[src/rtl/ecg_pkg.sv]
// Shared types and default widths for the ECG generator / R-peak detector pair.
// Latency: n/a (declarations only).
// Backpressure: n/a.
package ecg_pkg;

    localparam int ECG_DATA_W = 16;
    localparam int ECG_CNT_W  = 16;

    typedef enum logic [1:0] {
        SEARCH  = 2'd0,
        PEAK    = 2'd1,
        REFRACT = 2'd2
    } det_state_e;

endpackage

[src/rtl/sat_counter.sv]
// Saturating up-counter with synchronous clear and parallel load (clear > load > inc).
// Latency: new value visible one clk after the controlling input.
// Backpressure: none; inc is a qualified enable and the count holds when it is low.
module sat_counter #(
    parameter int             W   = 16,
    parameter logic [W-1:0]   MAX = '1
) (
    input  logic         clk,
    input  logic         rst_n,
    input  logic         clr,
    input  logic         inc,
    input  logic         load,
    input  logic [W-1:0] load_val,
    output logic [W-1:0] cnt,
    output logic         at_max
);

    logic [W-1:0] cnt_d;
    logic [W-1:0] cnt_q;

    // next count: clear wins, then load, then a saturating increment
    always_comb begin
        cnt_d = cnt_q;
        if (clr) begin
            cnt_d = '0;
        end else if (load) begin
            cnt_d = load_val;
        end else if (inc && (cnt_q != MAX)) begin
            cnt_d = cnt_q + W'(1);
        end
    end

    // count register
    always_ff @(posedge clk or negedge rst_n) begin
        if (!rst_n) begin
            cnt_q <= '0;
        end else begin
            cnt_q <= cnt_d;
        end
    end

    assign cnt    = cnt_q;
    assign at_max = (cnt_q == MAX);

endmodule

[src/rtl/ecg_rpeak_detector.sv]
// R-peak detector: hysteresis thresholds, peak tracking, refractory hold-off, interval and loss reporting.
// Latency: beat_pulse and beat outputs update 1 clk after the releasing valid sample.
// Backpressure: none; sample_valid qualifies input, every register holds while it is low.
module ecg_rpeak_detector
    import ecg_pkg::*;
#(
    parameter int DATA_W          = ECG_DATA_W,
    parameter int CNT_W           = ECG_CNT_W,
    parameter int REFRACT_SAMPLES = 64,
    parameter int PERIOD_MAX      = 65535
) (
    input  logic              clk,
    input  logic              rst_n,
    input  logic              clr,
    input  logic [DATA_W-1:0] sample_in,
    input  logic              sample_valid,
    input  logic [DATA_W-1:0] thresh_hi,
    input  logic [DATA_W-1:0] thresh_lo,
    output logic              beat_pulse,
    output logic [DATA_W-1:0] peak_value,
    output logic [CNT_W-1:0]  beat_period,
    output logic              period_valid,
    output logic              lost
);

    localparam int               RFR_W    = (REFRACT_SAMPLES > 1) ? $clog2(REFRACT_SAMPLES) : 1;
    localparam logic [CNT_W-1:0] CNT_MAX  = CNT_W'(PERIOD_MAX);
    localparam logic [CNT_W-1:0] CNT_LOST = CNT_W'(PERIOD_MAX - 1);
    localparam logic [RFR_W-1:0] RFR_LAST = RFR_W'(REFRACT_SAMPLES - 1);

    det_state_e        state_d, state_q;
    logic [DATA_W-1:0] cand_max_d, cand_max_q;
    logic [CNT_W-1:0]  cand_pos_d, cand_pos_q;
    logic              first_beat_d, first_beat_q;
    logic              beat_pulse_d, beat_pulse_q;
    logic [DATA_W-1:0] peak_value_d, peak_value_q;
    logic [CNT_W-1:0]  beat_period_d, beat_period_q;
    logic              period_valid_d, period_valid_q;
    logic              lost_d, lost_q;

    logic              confirm;
    logic [CNT_W-1:0]  ivl_cnt;
    logic              ivl_at_max;
    logic [CNT_W-1:0]  cnt_inc;
    logic [RFR_W-1:0]  refr_cnt_unused;
    logic              refr_at_max;
    logic              refr_inc;

    // samples since the last confirmed peak maximum; rebased onto the peak at confirm
    sat_counter #(.W(CNT_W), .MAX(CNT_MAX)) u_ivl_cnt (
        .clk      (clk),
        .rst_n    (rst_n),
        .clr      (clr),
        .inc      (sample_valid),
        .load     (confirm),
        .load_val (cnt_inc - cand_pos_q),
        .cnt      (ivl_cnt),
        .at_max   (ivl_at_max)
    );

    // refractory hold-off; at_max marks the last ignored sample
    assign refr_inc = sample_valid && (state_q == REFRACT) && !clr;

    sat_counter #(.W(RFR_W), .MAX(RFR_LAST)) u_refr_cnt (
        .clk      (clk),
        .rst_n    (rst_n),
        .clr      (clr || confirm),
        .inc      (refr_inc),
        .load     (1'b0),
        .load_val ('0),
        .cnt      (refr_cnt_unused),
        .at_max   (refr_at_max)
    );

    // position of the sample being consumed, saturating with the interval counter
    assign cnt_inc = ivl_at_max ? ivl_cnt : (ivl_cnt + CNT_W'(1));

    // detection FSM and beat reporting, advanced only by valid samples
    always_comb begin
        state_d        = state_q;
        cand_max_d     = cand_max_q;
        cand_pos_d     = cand_pos_q;
        first_beat_d   = first_beat_q;
        beat_pulse_d   = 1'b0;
        peak_value_d   = peak_value_q;
        beat_period_d  = beat_period_q;
        period_valid_d = period_valid_q;
        lost_d         = lost_q;
        confirm        = 1'b0;

        if (clr) begin
            state_d        = SEARCH;
            cand_max_d     = '0;
            cand_pos_d     = '0;
            first_beat_d   = 1'b1;
            peak_value_d   = '0;
            beat_period_d  = '0;
            period_valid_d = 1'b0;
            lost_d         = 1'b0;
        end else if (sample_valid) begin
            case (state_q)
                SEARCH: begin
                    if ($signed(sample_in) >= $signed(thresh_hi)) begin
                        state_d    = PEAK;
                        cand_max_d = sample_in;
                        cand_pos_d = cnt_inc;
                    end
                end
                PEAK: begin
                    // a new maximum never releases; ties keep the earlier position
                    if ($signed(sample_in) > $signed(cand_max_q)) begin
                        cand_max_d = sample_in;
                        cand_pos_d = cnt_inc;
                    end else if ($signed(sample_in) < $signed(thresh_lo)) begin
                        confirm = 1'b1;
                    end
                end
                REFRACT: begin
                    if (refr_at_max) begin
                        state_d = SEARCH;
                    end
                end
                default: state_d = SEARCH;
            endcase

            // interval counter reaching its ceiling: signal lost, next beat restarts the interval
            if (!confirm && (ivl_cnt == CNT_LOST)) begin
                lost_d         = 1'b1;
                period_valid_d = 1'b0;
                first_beat_d   = 1'b1;
            end

            if (confirm) begin
                beat_pulse_d = 1'b1;
                peak_value_d = cand_max_q;
                lost_d       = 1'b0;
                state_d      = REFRACT;
                if (first_beat_q) begin
                    first_beat_d = 1'b0;
                end else begin
                    beat_period_d  = cand_pos_q;
                    period_valid_d = 1'b1;
                end
            end
        end
    end

    // state and registered outputs
    always_ff @(posedge clk or negedge rst_n) begin
        if (!rst_n) begin
            state_q        <= SEARCH;
            cand_max_q     <= '0;
            cand_pos_q     <= '0;
            first_beat_q   <= 1'b1;
            beat_pulse_q   <= 1'b0;
            peak_value_q   <= '0;
            beat_period_q  <= '0;
            period_valid_q <= 1'b0;
            lost_q         <= 1'b0;
        end else begin
            state_q        <= state_d;
            cand_max_q     <= cand_max_d;
            cand_pos_q     <= cand_pos_d;
            first_beat_q   <= first_beat_d;
            beat_pulse_q   <= beat_pulse_d;
            peak_value_q   <= peak_value_d;
            beat_period_q  <= beat_period_d;
            period_valid_q <= period_valid_d;
            lost_q         <= lost_d;
        end
    end

    assign beat_pulse   = beat_pulse_q;
    assign peak_value   = peak_value_q;
    assign beat_period  = beat_period_q;
    assign period_valid = period_valid_q;
    assign lost         = lost_q;

endmodule

[config.mk]
export PLATFORM = asap7
export DESIGN_NAME = ecg_rpeak_detector
export DESIGN_NICKNAME = d
export VERILOG_FILES = /design/src/rtl/ecg_pkg.sv /design/src/rtl/sat_counter.sv /design/src/rtl/ecg_rpeak_detector.sv
export SDC_FILE = /design/constraint.sdc
export NUM_CORES = 1
export LEC_CHECK = 0
export BUFFER_PORTS_ARGS = -buffer_cell BUFx2_ASAP7_75t_R
export CAP_MARGIN = 20
export CORE_UTILIZATION = 63
export CORNER = TC
export DETAILED_ROUTE_END_ITERATION = 6
export PLACE_DENSITY = 0.91
export SLEW_MARGIN = 20
export SYNTH_ARGS = -nofsm -noshare
export SYNTH_HDL_FRONTEND = slang
export SYNTH_SLANG_ARGS = --single-unit
[constraint.sdc]
# times in ps, capacitances in fF
create_clock -name clk -period 760 [get_ports clk]
set_input_delay 152 -clock clk [delete_from_list [all_inputs] [get_ports clk]]
set_output_delay 152 -clock clk [all_outputs]
set_load 1 [all_outputs]
# Word level (Yosys, flattened, before mapping)
# Index checks and enable logic that the tools add are counted.
# word_totals
register_bits,92
n_memories,0
mem_bits_ro,0
output_inout_bits,35
inputBits,52
latch_bits,0
mem_bits_rw,0
# op_classes
n_reduce_logical,20
order_cmp,3
div,0
mul,0
shifts,0
muxes,53
add_sub_neg,3
bitwise_logic,0
n_eq_ne,13
# op_table
cell,n
$mux 16,19
$pmux 16 s2,2
$eq 16x16->1 const B,2
$mux 1,24
$add 16x1->16 const B,1
$ge 16x16->1,1
$gt 16x16->1,1
$lt 16x16->1,1
$ne 16x16->1 const B,1
$sub 16x16->16,1
$mux 6,2
$mux 2,5
$ne 3x3->1 const B,3
$reduce_bool 3->1,3
$reduce_and 4->1,2
$add 6x1->6 const B,1
$eq 6x6->1 const B,1
$ne 6x6->1 const B,1
$pmux 2 s3,1
$reduce_bool 2->1,3
$logic_and 1x1->1,5
$ne 4x3->1 const B,1
$ne 4x4->1 const B,1
$reduce_and 2->1,2
other kinds (7),8

# Logic depth before layout (Yosys ltp)
# Gate-level depths: netlist (run 1).
# depth
ltp_word,13
ltp_mapped,17
mapped_depth_nobuf,14

# Hierarchy
# A second synthesis (run 1) with hierarchy kept.
# hier_totals
hier_cells,858
area_unflattened_um2,115.692
# modules_own_cells
mod,seq_area_each_um2,n_inst,area_each_um2,cells_each
ecg_rpeak_detector,26.536,1,92.073,672
sat_counter at u_ivl_cnt,6.065,1,17.452,137
sat_counter at u_refr_cnt,2.274,1,6.167,49

# Least setup slack after synthesis (run 1)
# Ideal clock, no wire load.
# synth_path
path_type,input port to flip-flop
startpoint,input sample_in[7]
endpoint,register beat_period_q[10] (netlist: beat_period[10])
n_path_buf,3
path_stages,13
required_ps,731.5
path_slack_ps,209.6
t_arrival_ps,521.8
path_cell_list,BUFx3 -> XOR2x2 -> AND5x2 -> AND4x1 -> AND5x1 -> OA21x2 -> OA21x2 -> OA211x2 -> BUFx4f -> AND3x1 -> NAND2x1 -> BUFx3 -> OAI22x1
# synth_between
elab_chain_len,8
elab_cells_between_ends,9
# synth_rtl
element,line,source
start: declaration,ecg_rpeak_detector.sv:15,"input logic [DATA_W-1:0] sample_in,"
$lt 16x16->1,ecg_rpeak_detector.sv:114,end else if ($signed(sample_in) < $signed(thresh_lo)) begin
$mux 1,ecg_rpeak_detector.sv:114,
$mux 1 (*),ecg_rpeak_detector.sv:111,if ($signed(sample_in) > $signed(cand_max_q)) begin
$mux 1 (*),ecg_rpeak_detector.sv:101,case (state_q)
$mux 1 (*),ecg_rpeak_detector.sv:100,end else if (sample_valid) begin
$mux 1 (*),ecg_rpeak_detector.sv:91,if (clr) begin
$reduce_bool 2->1 (no line) (*),--,
$reduce_and 3->1 (no line) (*),--,
end signal: assignment,ecg_rpeak_detector.sv:167,beat_period_q <= beat_period_d;
end: declaration,ecg_rpeak_detector.sv:37,"logic [CNT_W-1:0] beat_period_d, beat_period_q;"
# Every way passes the cells marked *; elsewhere a longest branch is shown, timed or not. The select of a mux whose other input is x is not followed.
# A chain may end at the register's enable or synchronous reset.

# Worst setup path in the final report (run 1)
# layout_path
startpoint,register u_ivl_cnt.cnt_q[8] (netlist: u_ivl_cnt.cnt[8])
endpoint,register u_ivl_cnt.cnt_q[14] (netlist: u_ivl_cnt.cnt[14])
# layout_between
elab_chain_len,5
elab_cells_between_ends,10
# layout_rtl
element,line,source
start: declaration,sat_counter.sv:19,logic [W-1:0] cnt_q;
start signal: assignment,sat_counter.sv:38,cnt_q <= cnt_d;
$add 16x1->16 / $eq 16x16->1 (equally long branches),"sat_counter.sv:29, ecg_rpeak_detector.sv:76, sat_counter.sv:43",
$mux 16,ecg_rpeak_detector.sv:76,assign cnt_inc = ivl_at_max ? ivl_cnt : (ivl_cnt + CNT_W'(1));
$sub 16x16->16,ecg_rpeak_detector.sv:56,".load_val (cnt_inc - cand_pos_q),"
$mux 16,sat_counter.sv:26,end else if (load) begin
$mux 16,sat_counter.sv:24,if (clr) begin
# Several ways; a longest one is shown, not always the timed one. The select of a mux whose other input is x is not followed.

==> results.cfg, run 1 <==
[floorplanning]
die-height_um = 14.95
start_util_pct = 64.46
num_rows = 47
core_area_sq_um = 163.8
ios = 87
die_area_sq_um = 223.4
fp.dieW_um = 14.95

[timing]
drv_slew = 0
setup_tns_ps = 0
hold_violations = 0
rsz0062_at_grt = false
relSlewSlack_pct = 36.64
fin_crit_sh_pct = 79.47
fin_crit_ps = 604.0
fmax_ghz = 1.656
fin_skew_ps = 5.741
setup-violations-final = 0
worst_slack_ps = 156.0
worst_pin_slew_ps = 202.8

[clock_network]
clk_latency_ps = 68
cts_made_buffers = 9
clkTransAtPathRegs_ps = 30
cts_tree = built
cts_buffer_depth = 2
post_cts_resized = 0
post_cts.repair.setup_buffers = 0
hold_buffers = 0
cts_root_buf = BUFx4
clock-sinks = 92
cts_max_level = 3

[global_routing]
grt_pass1_vias = 7001
grt_max_degree = 48
grt_pass1_wl_mm = 3.469
grt.total_usage_pct = 11.77
grt-ovfl-total = 0

[layout]
antenna_cells = 0
drive_above_1_share_pct = 35.57
syn_to_final_growth_pct = 11.08
fin_util_pct = 71.60
final_cells = 1005
nets = 959
fillerInstances = 798

[logic_synthesis]
synth_seq_cells = 92
synth.avg_cell_area_sq_um = 0.1396
synth_top_area_cell = DFFASRHQNx1
ys_seq_area_share_pct = 33.03
synthTopCellsByArea = DFFASRHQNx1 33%, OAI22x1 6.1%, XNOR2x2 5.8%
postSynthCellCount = 756
synth_area_sq_um = 105.6
synth_top_area_share_pct = 33.03
yosys_warnings = 1
synthFlopType = DFFASRHQNx1
synth_cell_types = 48
synthArstFlopShare_pct = 100.0

[outcome]
status = complete, no violations

[place]
placed_cells = 989
dpl_worst_slack_ps = 154.4
hpwl_mm = 1.597
gp_congestion = 0.5651
numPortBuffers = 86

[worst_setup_path]
crit_required_ps = 810
r2r.worst_path.cells = 14
cp-end-kind = register
r2r_end = u_ivl_cnt.cnt[14]
worstSetupPathType = reg -> reg
start_kind = register
reg2reg_from = u_ivl_cnt.cnt[8]
worstPathArrival_ps = 654
ff2ff_setup_slack_ps = 156
crit_path_max_fanout = 19

[power]
ir_drop_mv = 1.334
leakage_nw = 80.43
cellPowerDensity_nw_per_um2 = 3801
power.total_mw = 0.4457

[hold_path]
min_path_type = reg -> reg
hold_end = beat_period[1]
hold_depth = 1
min-delay-start = beat_period[1]

[detailed_routing]
drt_first_iter_violations = 256
ant_nets = 0
dr_total_vias = 7914
drc = 0
wl_per_cell_um = 2.159
dr.pass1.iters = 4
wl_mm = 2.170
via_per_inst = 7.875

[job]
cap_violations = 0
==> synthesized netlist by cell type, types with 2 or more instances <==
library cell,count
OR4x1,8
AND5x1,2
AND4x1,11
INVx1,101
AO31x2,4
BUFx4f,3
AO22x1,12
MAJx2,22
NOR3x1,4
OAI22x1,44
AND2x2,21
XNOR2x1,2
NAND3x1,3
OR3x1,29
NOR3x2,3
AND3x1,29
BUFx6f,4
BUFx3,12
AO32x1,6
OAI21x1,20
OR5x1,2
XNOR2x2,38
OA22x2,8
AO21x1,41
NOR2x1,19
AOI211x1,5
BUFx2,28
OA31x2,7
AOI22x1,7
AO211x2,2
OR2x2,24
NAND2x1,22
OA211x2,21
AO221x1,9
XOR2x2,19
OA21x2,37
DFFASRHQNx1,92
AOI21x1,25
==> kinds of logic after synthesis <==
| family | Yosys count | share of synthesized area [%] |
|---|---|---|
| DFF | 92 | 33.03 |
| buffers and inverters | 149 | 8.245 |
| adders and majority gates | 23 | 2.928 |
| other | 1 | 0.04143 |
| and+or+nand+nor | 180 | 16.63 |
| AOI/OAI and AO/OA | 251 | 29.97 |
| xor gates and xnor gates | 60 | 9.156 |
==> flip-flops by register name, summed over array words and instances (netlist names), 2 cells and up <==
register / cells
state_q: 2
cand_max_q: 16
u_ivl_cnt.cnt: 16
beat_period: 16
cand_pos_q: 16
peak_value: 16
u_refr_cnt.cnt: 6
==> per-stage QoR <==
step           instance area (sq um)  hold slack, ps
2_1_floorplan                  109.6           55.16
4_1_cts                        117.3           55.98
3_5_place_dp                   115.4           56.94
5_1_grt                        117.3           57.53
6_report                       117.3           55.81
3_3_place_gp                   115.1           56.99
==> worst max-delay path, stage by stage, from the launching register on <==
cell and delay, ps:
DFFASRHQNx1 92, OR4x2 68, NOR3x1 66, NAND2x1 40
AND2x2 39, FAx1 42, AO21x1 29, MAJx2 23
OR2x2 22, AO31x2 27, AO211x2 34, AND4x1 31
OR4x1 19, XOR2x2 24, AO221x1 28
==> routing by layer <==
metal	wire length, um	vias up	track usage (%)
M6	0	0	0
M1	-	2864	-
M4	310	74	3.194
M2	710	4291	27.79
M3	1083	685	23.55
M5	65	0	3.031
M7	0	-	0
==> power by group <==
group          internal [mW]  total, mW  leakage (nW)  switching (mW)
Clock                 0.0302     0.0845          1.99          0.0543
Sequential             0.116      0.145          14.0          0.0288
Combinational          0.114      0.216          64.5           0.102
Total                  0.260      0.446          80.4           0.185
==> final cells by class <==
type	instances	area, sq um	share of cell area [%]
tie cells	92	4.024	3.432
well taps	94	2.741	2.337
inverters	101	4.418	3.767
clock inverters	6	0.7727	0.6590
repair buffers	96	7.392	6.304
clock buffers	10	1.094	0.9325
multi-input cells	514	61.95	52.83
flip-flops and latches	92	34.88	29.74
==> worst max path at each step <==
| stage | from | end |
|---|---|---|
| global placement | sample_in[9] | u_ivl_cnt.cnt[1] |
| finish | u_ivl_cnt.cnt[8] | u_ivl_cnt.cnt[14] |
| CTS | u_ivl_cnt.cnt[8] | u_ivl_cnt.cnt[14] |
| global route | u_ivl_cnt.cnt[8] | u_ivl_cnt.cnt[14] |
| detailed placement | sample_in[9] | u_ivl_cnt.cnt[6] |
| floorplan | sample_in[7] | beat_period[10] |
==> cell usage in the layout, fill, tap and decap left out, drive strengths merged, types with 29 or more instances in the layout <==
| master | count |
|---|---|
| INV | 106 |
| BUF | 106 |
| DFFASRHQN | 92 |
| TIEHI | 92 |
| OAI22 | 44 |
| AO21 | 41 |
| XNOR2 | 40 |
| OA21 | 37 |
| AND3 | 29 |
| OR3 | 29 |
Note: power is estimated with default switching activity, not from simulation.
==> run 2, diff against run 1 <==
--- a/config.mk
+++ b/config.mk
@@ -5,12 +5,13 @@
 export SDC_FILE = /design/constraint.sdc
 export NUM_CORES = 1
 export LEC_CHECK = 0
+export ABC_AREA = 1
 export BUFFER_PORTS_ARGS = -buffer_cell BUFx2_ASAP7_75t_R
 export CAP_MARGIN = 20
-export CORE_UTILIZATION = 63
+export CORE_UTILIZATION = 61
 export CORNER = TC
 export DETAILED_ROUTE_END_ITERATION = 6
-export PLACE_DENSITY = 0.91
+export PLACE_DENSITY = 0.89
 export SLEW_MARGIN = 20
 export SYNTH_ARGS = -nofsm -noshare
 export SYNTH_HDL_FRONTEND = slang
==> constraint.sdc (replaced) <==
# times in ps, capacitances in fF
create_clock -name clk -period 620 [get_ports clk]
set_input_delay 124 -clock clk [delete_from_list [all_inputs] [get_ports clk]]
set_output_delay 124 -clock clk [all_outputs]
set_load 1 [all_outputs]
==> run 2 against run 1 <==
  * Highest routed layer unchanged
  * Cell count is 14% higher
  * Utilization shrank 1.8 points
  * Critical path type unchanged
  * Largest power group unchanged
  * Combinational power is 57% higher
  * Synthesized cell count is 17% higher
  * Die area increased by 7.6%
  * Clock power grew 30%
  * Critical endpoint unchanged
  * Worst hold slack got worse by 0.58 ps
==> results.cfg, run 2 <==
[worst_setup_path]
cpMaxStageDelayCell = DFFASRHQNx1
worstPathArrival_ps = 573
crit_family = simple AND/OR/NAND/NOR gates
worstSetupPathType = reg -> reg
crit_chain = NOR2x2 -> NAND2x2 -> NOR2x2 -> NAND2x2 -> INVx2 -> AOI21x1 -> XOR2x2 -> INVx1 -> AOI21x1 -> OAI21x1 -> AOI21x1 -> AOI21x1 -> NAND2x1 -> AOI21x1
cp-end-kind = register
crit_buf_inv = 2
path_common_cell = AOI21x1
crit_required_ps = 671
crit_path_max_fanout = 13
start_kind = register
slowest_delay_ps = 88

[detailed_routing]
wl_m4_um = 258
m2_length_um = 763
wl_m3_um = 996
drt_first_iter_violations = 172
ant_nets = 0
dr_total_vias = 7784
dr.pass1.iters = 4
wl_mm = 2.087
wl_per_cell_um = 1.824
via_per_inst = 6.804
drc = 0

[logic_synthesis]
ys_seq_area_share_pct = 31.36
synth.avg_cell_area_sq_um = 0.1261
synthArstFlopShare_pct = 100.0
synth_xor_area_share_pct = 8.980
synth_seq_cells = 92
synth-adder-area-share_pct = 2.189
yosys_warnings = 1
synth_cell_types = 37
synth_top_area_cell = DFFASRHQNx1
synthTopCellsByCount = 135 x INVx1, 127 x NOR2x1, 95 x NAND2x1, 92 x DFFASRHQNx1, 57 x OAI21x1
synthTopCellsByArea = DFFASRHQNx1 31%, NOR2x1 10%, NAND2x1 7.5%
yosysMostFrequentCell = INVx1
synth_compound_area_share_pct = 22.27
synth_top_area_share_pct = 31.36
postSynthCellCount = 882
synth_comb_area_leader = simple AND/OR/NAND/NOR gates
synthFlopType = DFFASRHQNx1
synthSimpleGateAreaFrac_pct = 27.05
synth_area_sq_um = 111.2

[layout]
final_cell_mix = 135 x INVx1, 127 x NOR2x1, 95 x NAND2x1
register_area_sq_um = 34.88
fillerInstances = 947
final_cells = 1144
drive_above_1_share_pct = 24.47
syn_to_final_growth_pct = 11.69
antenna_cells = 0
multi_input_area_sq_um = 67.27
layout_commonest_cell = INVx1
final_cell_area_sq_um = 124.2
nets = 1094

[clock_network]
post_cts_resized = 0
clkTransAtPathRegs_ps = 30
cts_buffer_depth = 2
cts_tree = built
clock-sinks = 92
cts_root_buf = BUFx4
hold_buffers = 0
cts_max_level = 3
post_cts.repair.setup_buffers = 0
clk_latency_ps = 68
cts_made_buffers = 9

[power]
cellPowerDensity_nw_per_um2 = 5007
power.total_mw = 0.6220
ir_drop_mv = 2.104
leakage_nw = 84.53

[timing]
relSlewSlack_pct = 34.59
hold_slack_ps = 55.23
setup_tns_ps = 0
fmax_ghz = 1.917
hold_violations = 0
drv_slew = 0
rsz0062_at_grt = false
fin_crit_sh_pct = 84.15
fin_crit_ps = 521.7
fin_skew_ps = 5.738
worst_pin_slew_ps = 209.3
setup-violations-final = 0

[floorplanning]
start_util_pct = 62.52
die-height_um = 15.50
num_rows = 49
core_area_sq_um = 177.9
ios = 87
die_area_sq_um = 240.3
fp.dieW_um = 15.50

[global_routing]
grt_max_degree = 56
grt_pass1_wl_mm = 3.408
grt_pass1_vias = 7267
grt.total_usage_pct = 10.76
grt-ovfl-total = 0

[place]
placed_cells = 1128
gp_congestion = 0.5742
numPortBuffers = 86
place_area_sq_um = 122.0
hpwl_mm = 1.653

[hold_path]
min_path_type = reg -> reg

[outcome]
status = complete, no violations

[job]
cap_violations = 0
run 2: metrics by stage:
step,utilization [%],worst slack [ps]
after global placement,68.58,94.28
after CTS,69.83,107.2
after floorplan,-,163.7
after detailed placement,68.58,82.40
final,69.83,98.27
after global routing,69.83,80.15
run 2: worst paths after layout:
kind                                     end  cells after the start              from  slack [ps]
max reg2reg                u_ivl_cnt.cnt[14]                     14  u_ivl_cnt.cnt[0]          98
min                            peak_value[7]                      1     peak_value[7]          55
max in group asynchronous     cand_pos_q[11]                      2             rst_n         428
max                        u_ivl_cnt.cnt[14]                     14  u_ivl_cnt.cnt[0]          98
min in group asynchronous     cand_max_q[10]                      1             rst_n          73
min reg2reg                    peak_value[7]                      1     peak_value[7]          55
run 2: final cells by class:
class                      instances  share of cell area (%)
clock buffer                      11                   1.068
sequential                        92                   28.08
multi-input combinational        616                   54.15
tap                               98                   2.300
clock inverter                     5                  0.7160
timing repair buffer              93                   5.599
tie                               92                   3.239
inverter                         137                   4.847
run 2: logic make-up (layout without fill, tap and decap cells):
group                    Yosys count  after routing
AND/OR/NAND/NOR                  320            320
buffers and inverters            173            246
flip-flops                        92             92
adder cells (fa/ha/maj)           18             18
AO/OA/AOI/OAI                    216            216
XOR/XNOR                          62             62
other                              1             92
run 2: metal layers:
metal	global-route usage [%]	share of wire (%)
M6	0	0
M4	2.906	12
M7	0	0
M2	26.04	37
M3	20.69	48
M5	3.138	3.3
run 2: report_power, final:
part | internal, mW | switching, mW | leakage (nW) | total, mW
Sequential | 0.143 | 0.0297 | 13.7 | 0.172
Clock | 0.0445 | 0.0659 | 2.25 | 0.110
Combinational | 0.141 | 0.198 | 68.6 | 0.339
Total | 0.328 | 0.294 | 84.5 | 0.622
==> run 3, diff against run 2 <==
==> constraint.sdc (replaced) <==
# times in ps, capacitances in fF
create_clock -name clk -period 540 [get_ports clk]
set_input_delay 108 -clock clk [delete_from_list [all_inputs] [get_ports clk]]
set_output_delay 108 -clock clk [all_outputs]
set_load 1 [all_outputs]
==> run 3 against run 2 <==
  * Worst hold slack lost 15 ps
  * Die area unchanged
  * Utilization up 0.34 points
  * Fmax grew 8.9%
  * Cell count grew 0.52%
  * Combinational power grew 16%
  * Total power is 15% higher
  * Sequential share of layout area fell by 0.14 points
  * Global-route usage up 0.27 points
  * Largest power group unchanged
  * Non-clock buffer count rose by 6
==> results.cfg, run 3 (synthesis gave the netlist of run 2 again) <==
[outcome]
status = complete, no violations

[timing]
rsz0062_at_grt = false
hold_violations = 0
fin_crit_sh_pct = 88.69
setup_tns_ps = 0
worst_pin_slew_ps = 196.6
relSlewSlack_pct = 38.56
setup-violations-final = 0
fin_skew_ps = 6.094
drv_slew = 0
fin_crit_ps = 478.9
fmax_ghz = 2.088

[clock_network]
post_cts_resized = 0
clk_latency_ps = 68
clock-sinks = 92
hold_buffers = 0
cts_buffer_depth = 2
post_cts.repair.setup_buffers = 0
cts_made_buffers = 9
cts_root_buf = BUFx4
cts_max_level = 3
cts_tree = built
clkTransAtPathRegs_ps = 31

[place]
numPortBuffers = 86
hpwl_mm = 1.717
placed_cells = 1134
gp_congestion = 0.5824

[layout]
final_cells = 1150
antenna_cells = 0
layout_commonest_cell = INVx1
syn_to_final_growth_pct = 12.24
final_cell_mix = 135 x INVx1, 127 x NOR2x1, 95 x NAND2x1
nets = 1100
drive_above_1_share_pct = 24.90

[global_routing]
grt.total_usage_pct = 11.03
grt-ovfl-total = 0
grt_max_degree = 62
grt_pass1_vias = 7413
grt_pass1_wl_mm = 3.491

[worst_setup_path]
worstSetupPathType = reg -> reg
crit_required_ps = 591
worstPathArrival_ps = 530
cp-end-kind = register
crit_path_max_fanout = 13
start_kind = register

[detailed_routing]
drt_first_iter_violations = 150
via_per_inst = 6.900
drc = 0
ant_nets = 0
wl_per_cell_um = 1.887
wl_m3_mm = 1.050
wl_m4_um = 258
dr.pass1.iters = 3
wl_mm = 2.170
dr_total_vias = 7935
m2_length_um = 794

[floorplanning]
num_rows = 49
fp.dieW_um = 15.50
die_area_sq_um = 240.3
core_area_sq_um = 177.9
start_util_pct = 62.52
die-height_um = 15.50
ios = 87

[power]
ir_drop_mv = 2.028
cellPowerDensity_nw_per_um2 = 5706
leakage_nw = 85.56

[job]
cap_violations = 0

[hold_path]
min_path_type = in -> async
==> run 3: layer usage <==
layer	global-route usage, %	share of wire, %	up-vias
M4	2.565	12	80
M2	27.22	37	4275
M5	2.767	3.0	0
M3	21.40	48	543
M6	0	0	0
M1	-	-	3037
M7	0	0	-
==> run 3: per-stage QoR <==
| stage | setup WS [ps] | power, mW | area [sq um] | hold slack, ps | utilization, % |
|---|---|---|---|---|---|
| after detailed placement | 59.90 | 0.5911 | 122.7 | 56.43 | 68.98 |
| after CTS | 65.41 | 0.7110 | 124.8 | 43.33 | 70.17 |
| final | 61.08 | 0.7123 | 124.8 | 40.72 | 70.17 |
| after global placement | 67.36 | 0.5861 | 122.7 | 55.86 | 68.98 |
| after floorplan | 99.66 | 0.5462 | 115.2 | 54.30 | - |
| after global routing | 44.30 | 0.7385 | 124.8 | 38.69 | 70.17 |
==> run 3: path summary, 6_finish.rpt <==
kind / slack, ps / cells after the start / start / endpoint
max in group asynchronous: 391 / 2 / rst_n / u_ivl_cnt.cnt[9]
worst min-delay path: 41 / 1 / rst_n / cand_max_q[11]
min in group clk: 55 / 1 / peak_value[7] / peak_value[7]
worst min register to register: 55 / 1 / peak_value[7] / peak_value[7]
worst max register to register: 61 / 13 / u_ivl_cnt.cnt[0] / u_ivl_cnt.cnt[11]
worst max-delay path: 61 / 13 / u_ivl_cnt.cnt[0] / u_ivl_cnt.cnt[11]
==> run 3: worst max-delay path: stages (launching register included) <==
cell and delay (ps):
DFFASRHQNx1 88, NOR2x2 35, NAND2x2 35, NOR2x2 22, NAND2x2 49, OAI21x1 48
XOR2x2 48, NAND2x2 16, OAI21x1 23, INVx1 17, AOI21x1 19, OA21x2 28
NOR3x1 12, OAI21x1 17
==> run 3: power breakdown <==
part           leakage [nW]  switching (mW)  total [mW]  internal (mW)
sequential             13.7          0.0344       0.198          0.164
combinational          69.8           0.230       0.392          0.163
clock                  2.07          0.0762       0.122         0.0457
total                  85.6           0.340       0.712          0.372
==> run 3: final cells by class <==
| class | instances | area [sq um] |
|---|---|---|
| multi-input cells | 616 | 67.27 |
| flip-flops and latches | 92 | 34.88 |
| fillers | 927 | 53.06 |
| clock buffers | 11 | 1.196 |
| well taps | 98 | 2.858 |
| inverters | 137 | 6.022 |
| clock inverters | 5 | 0.9331 |
| tie cells | 92 | 4.024 |
| repair buffers | 99 | 7.655 |
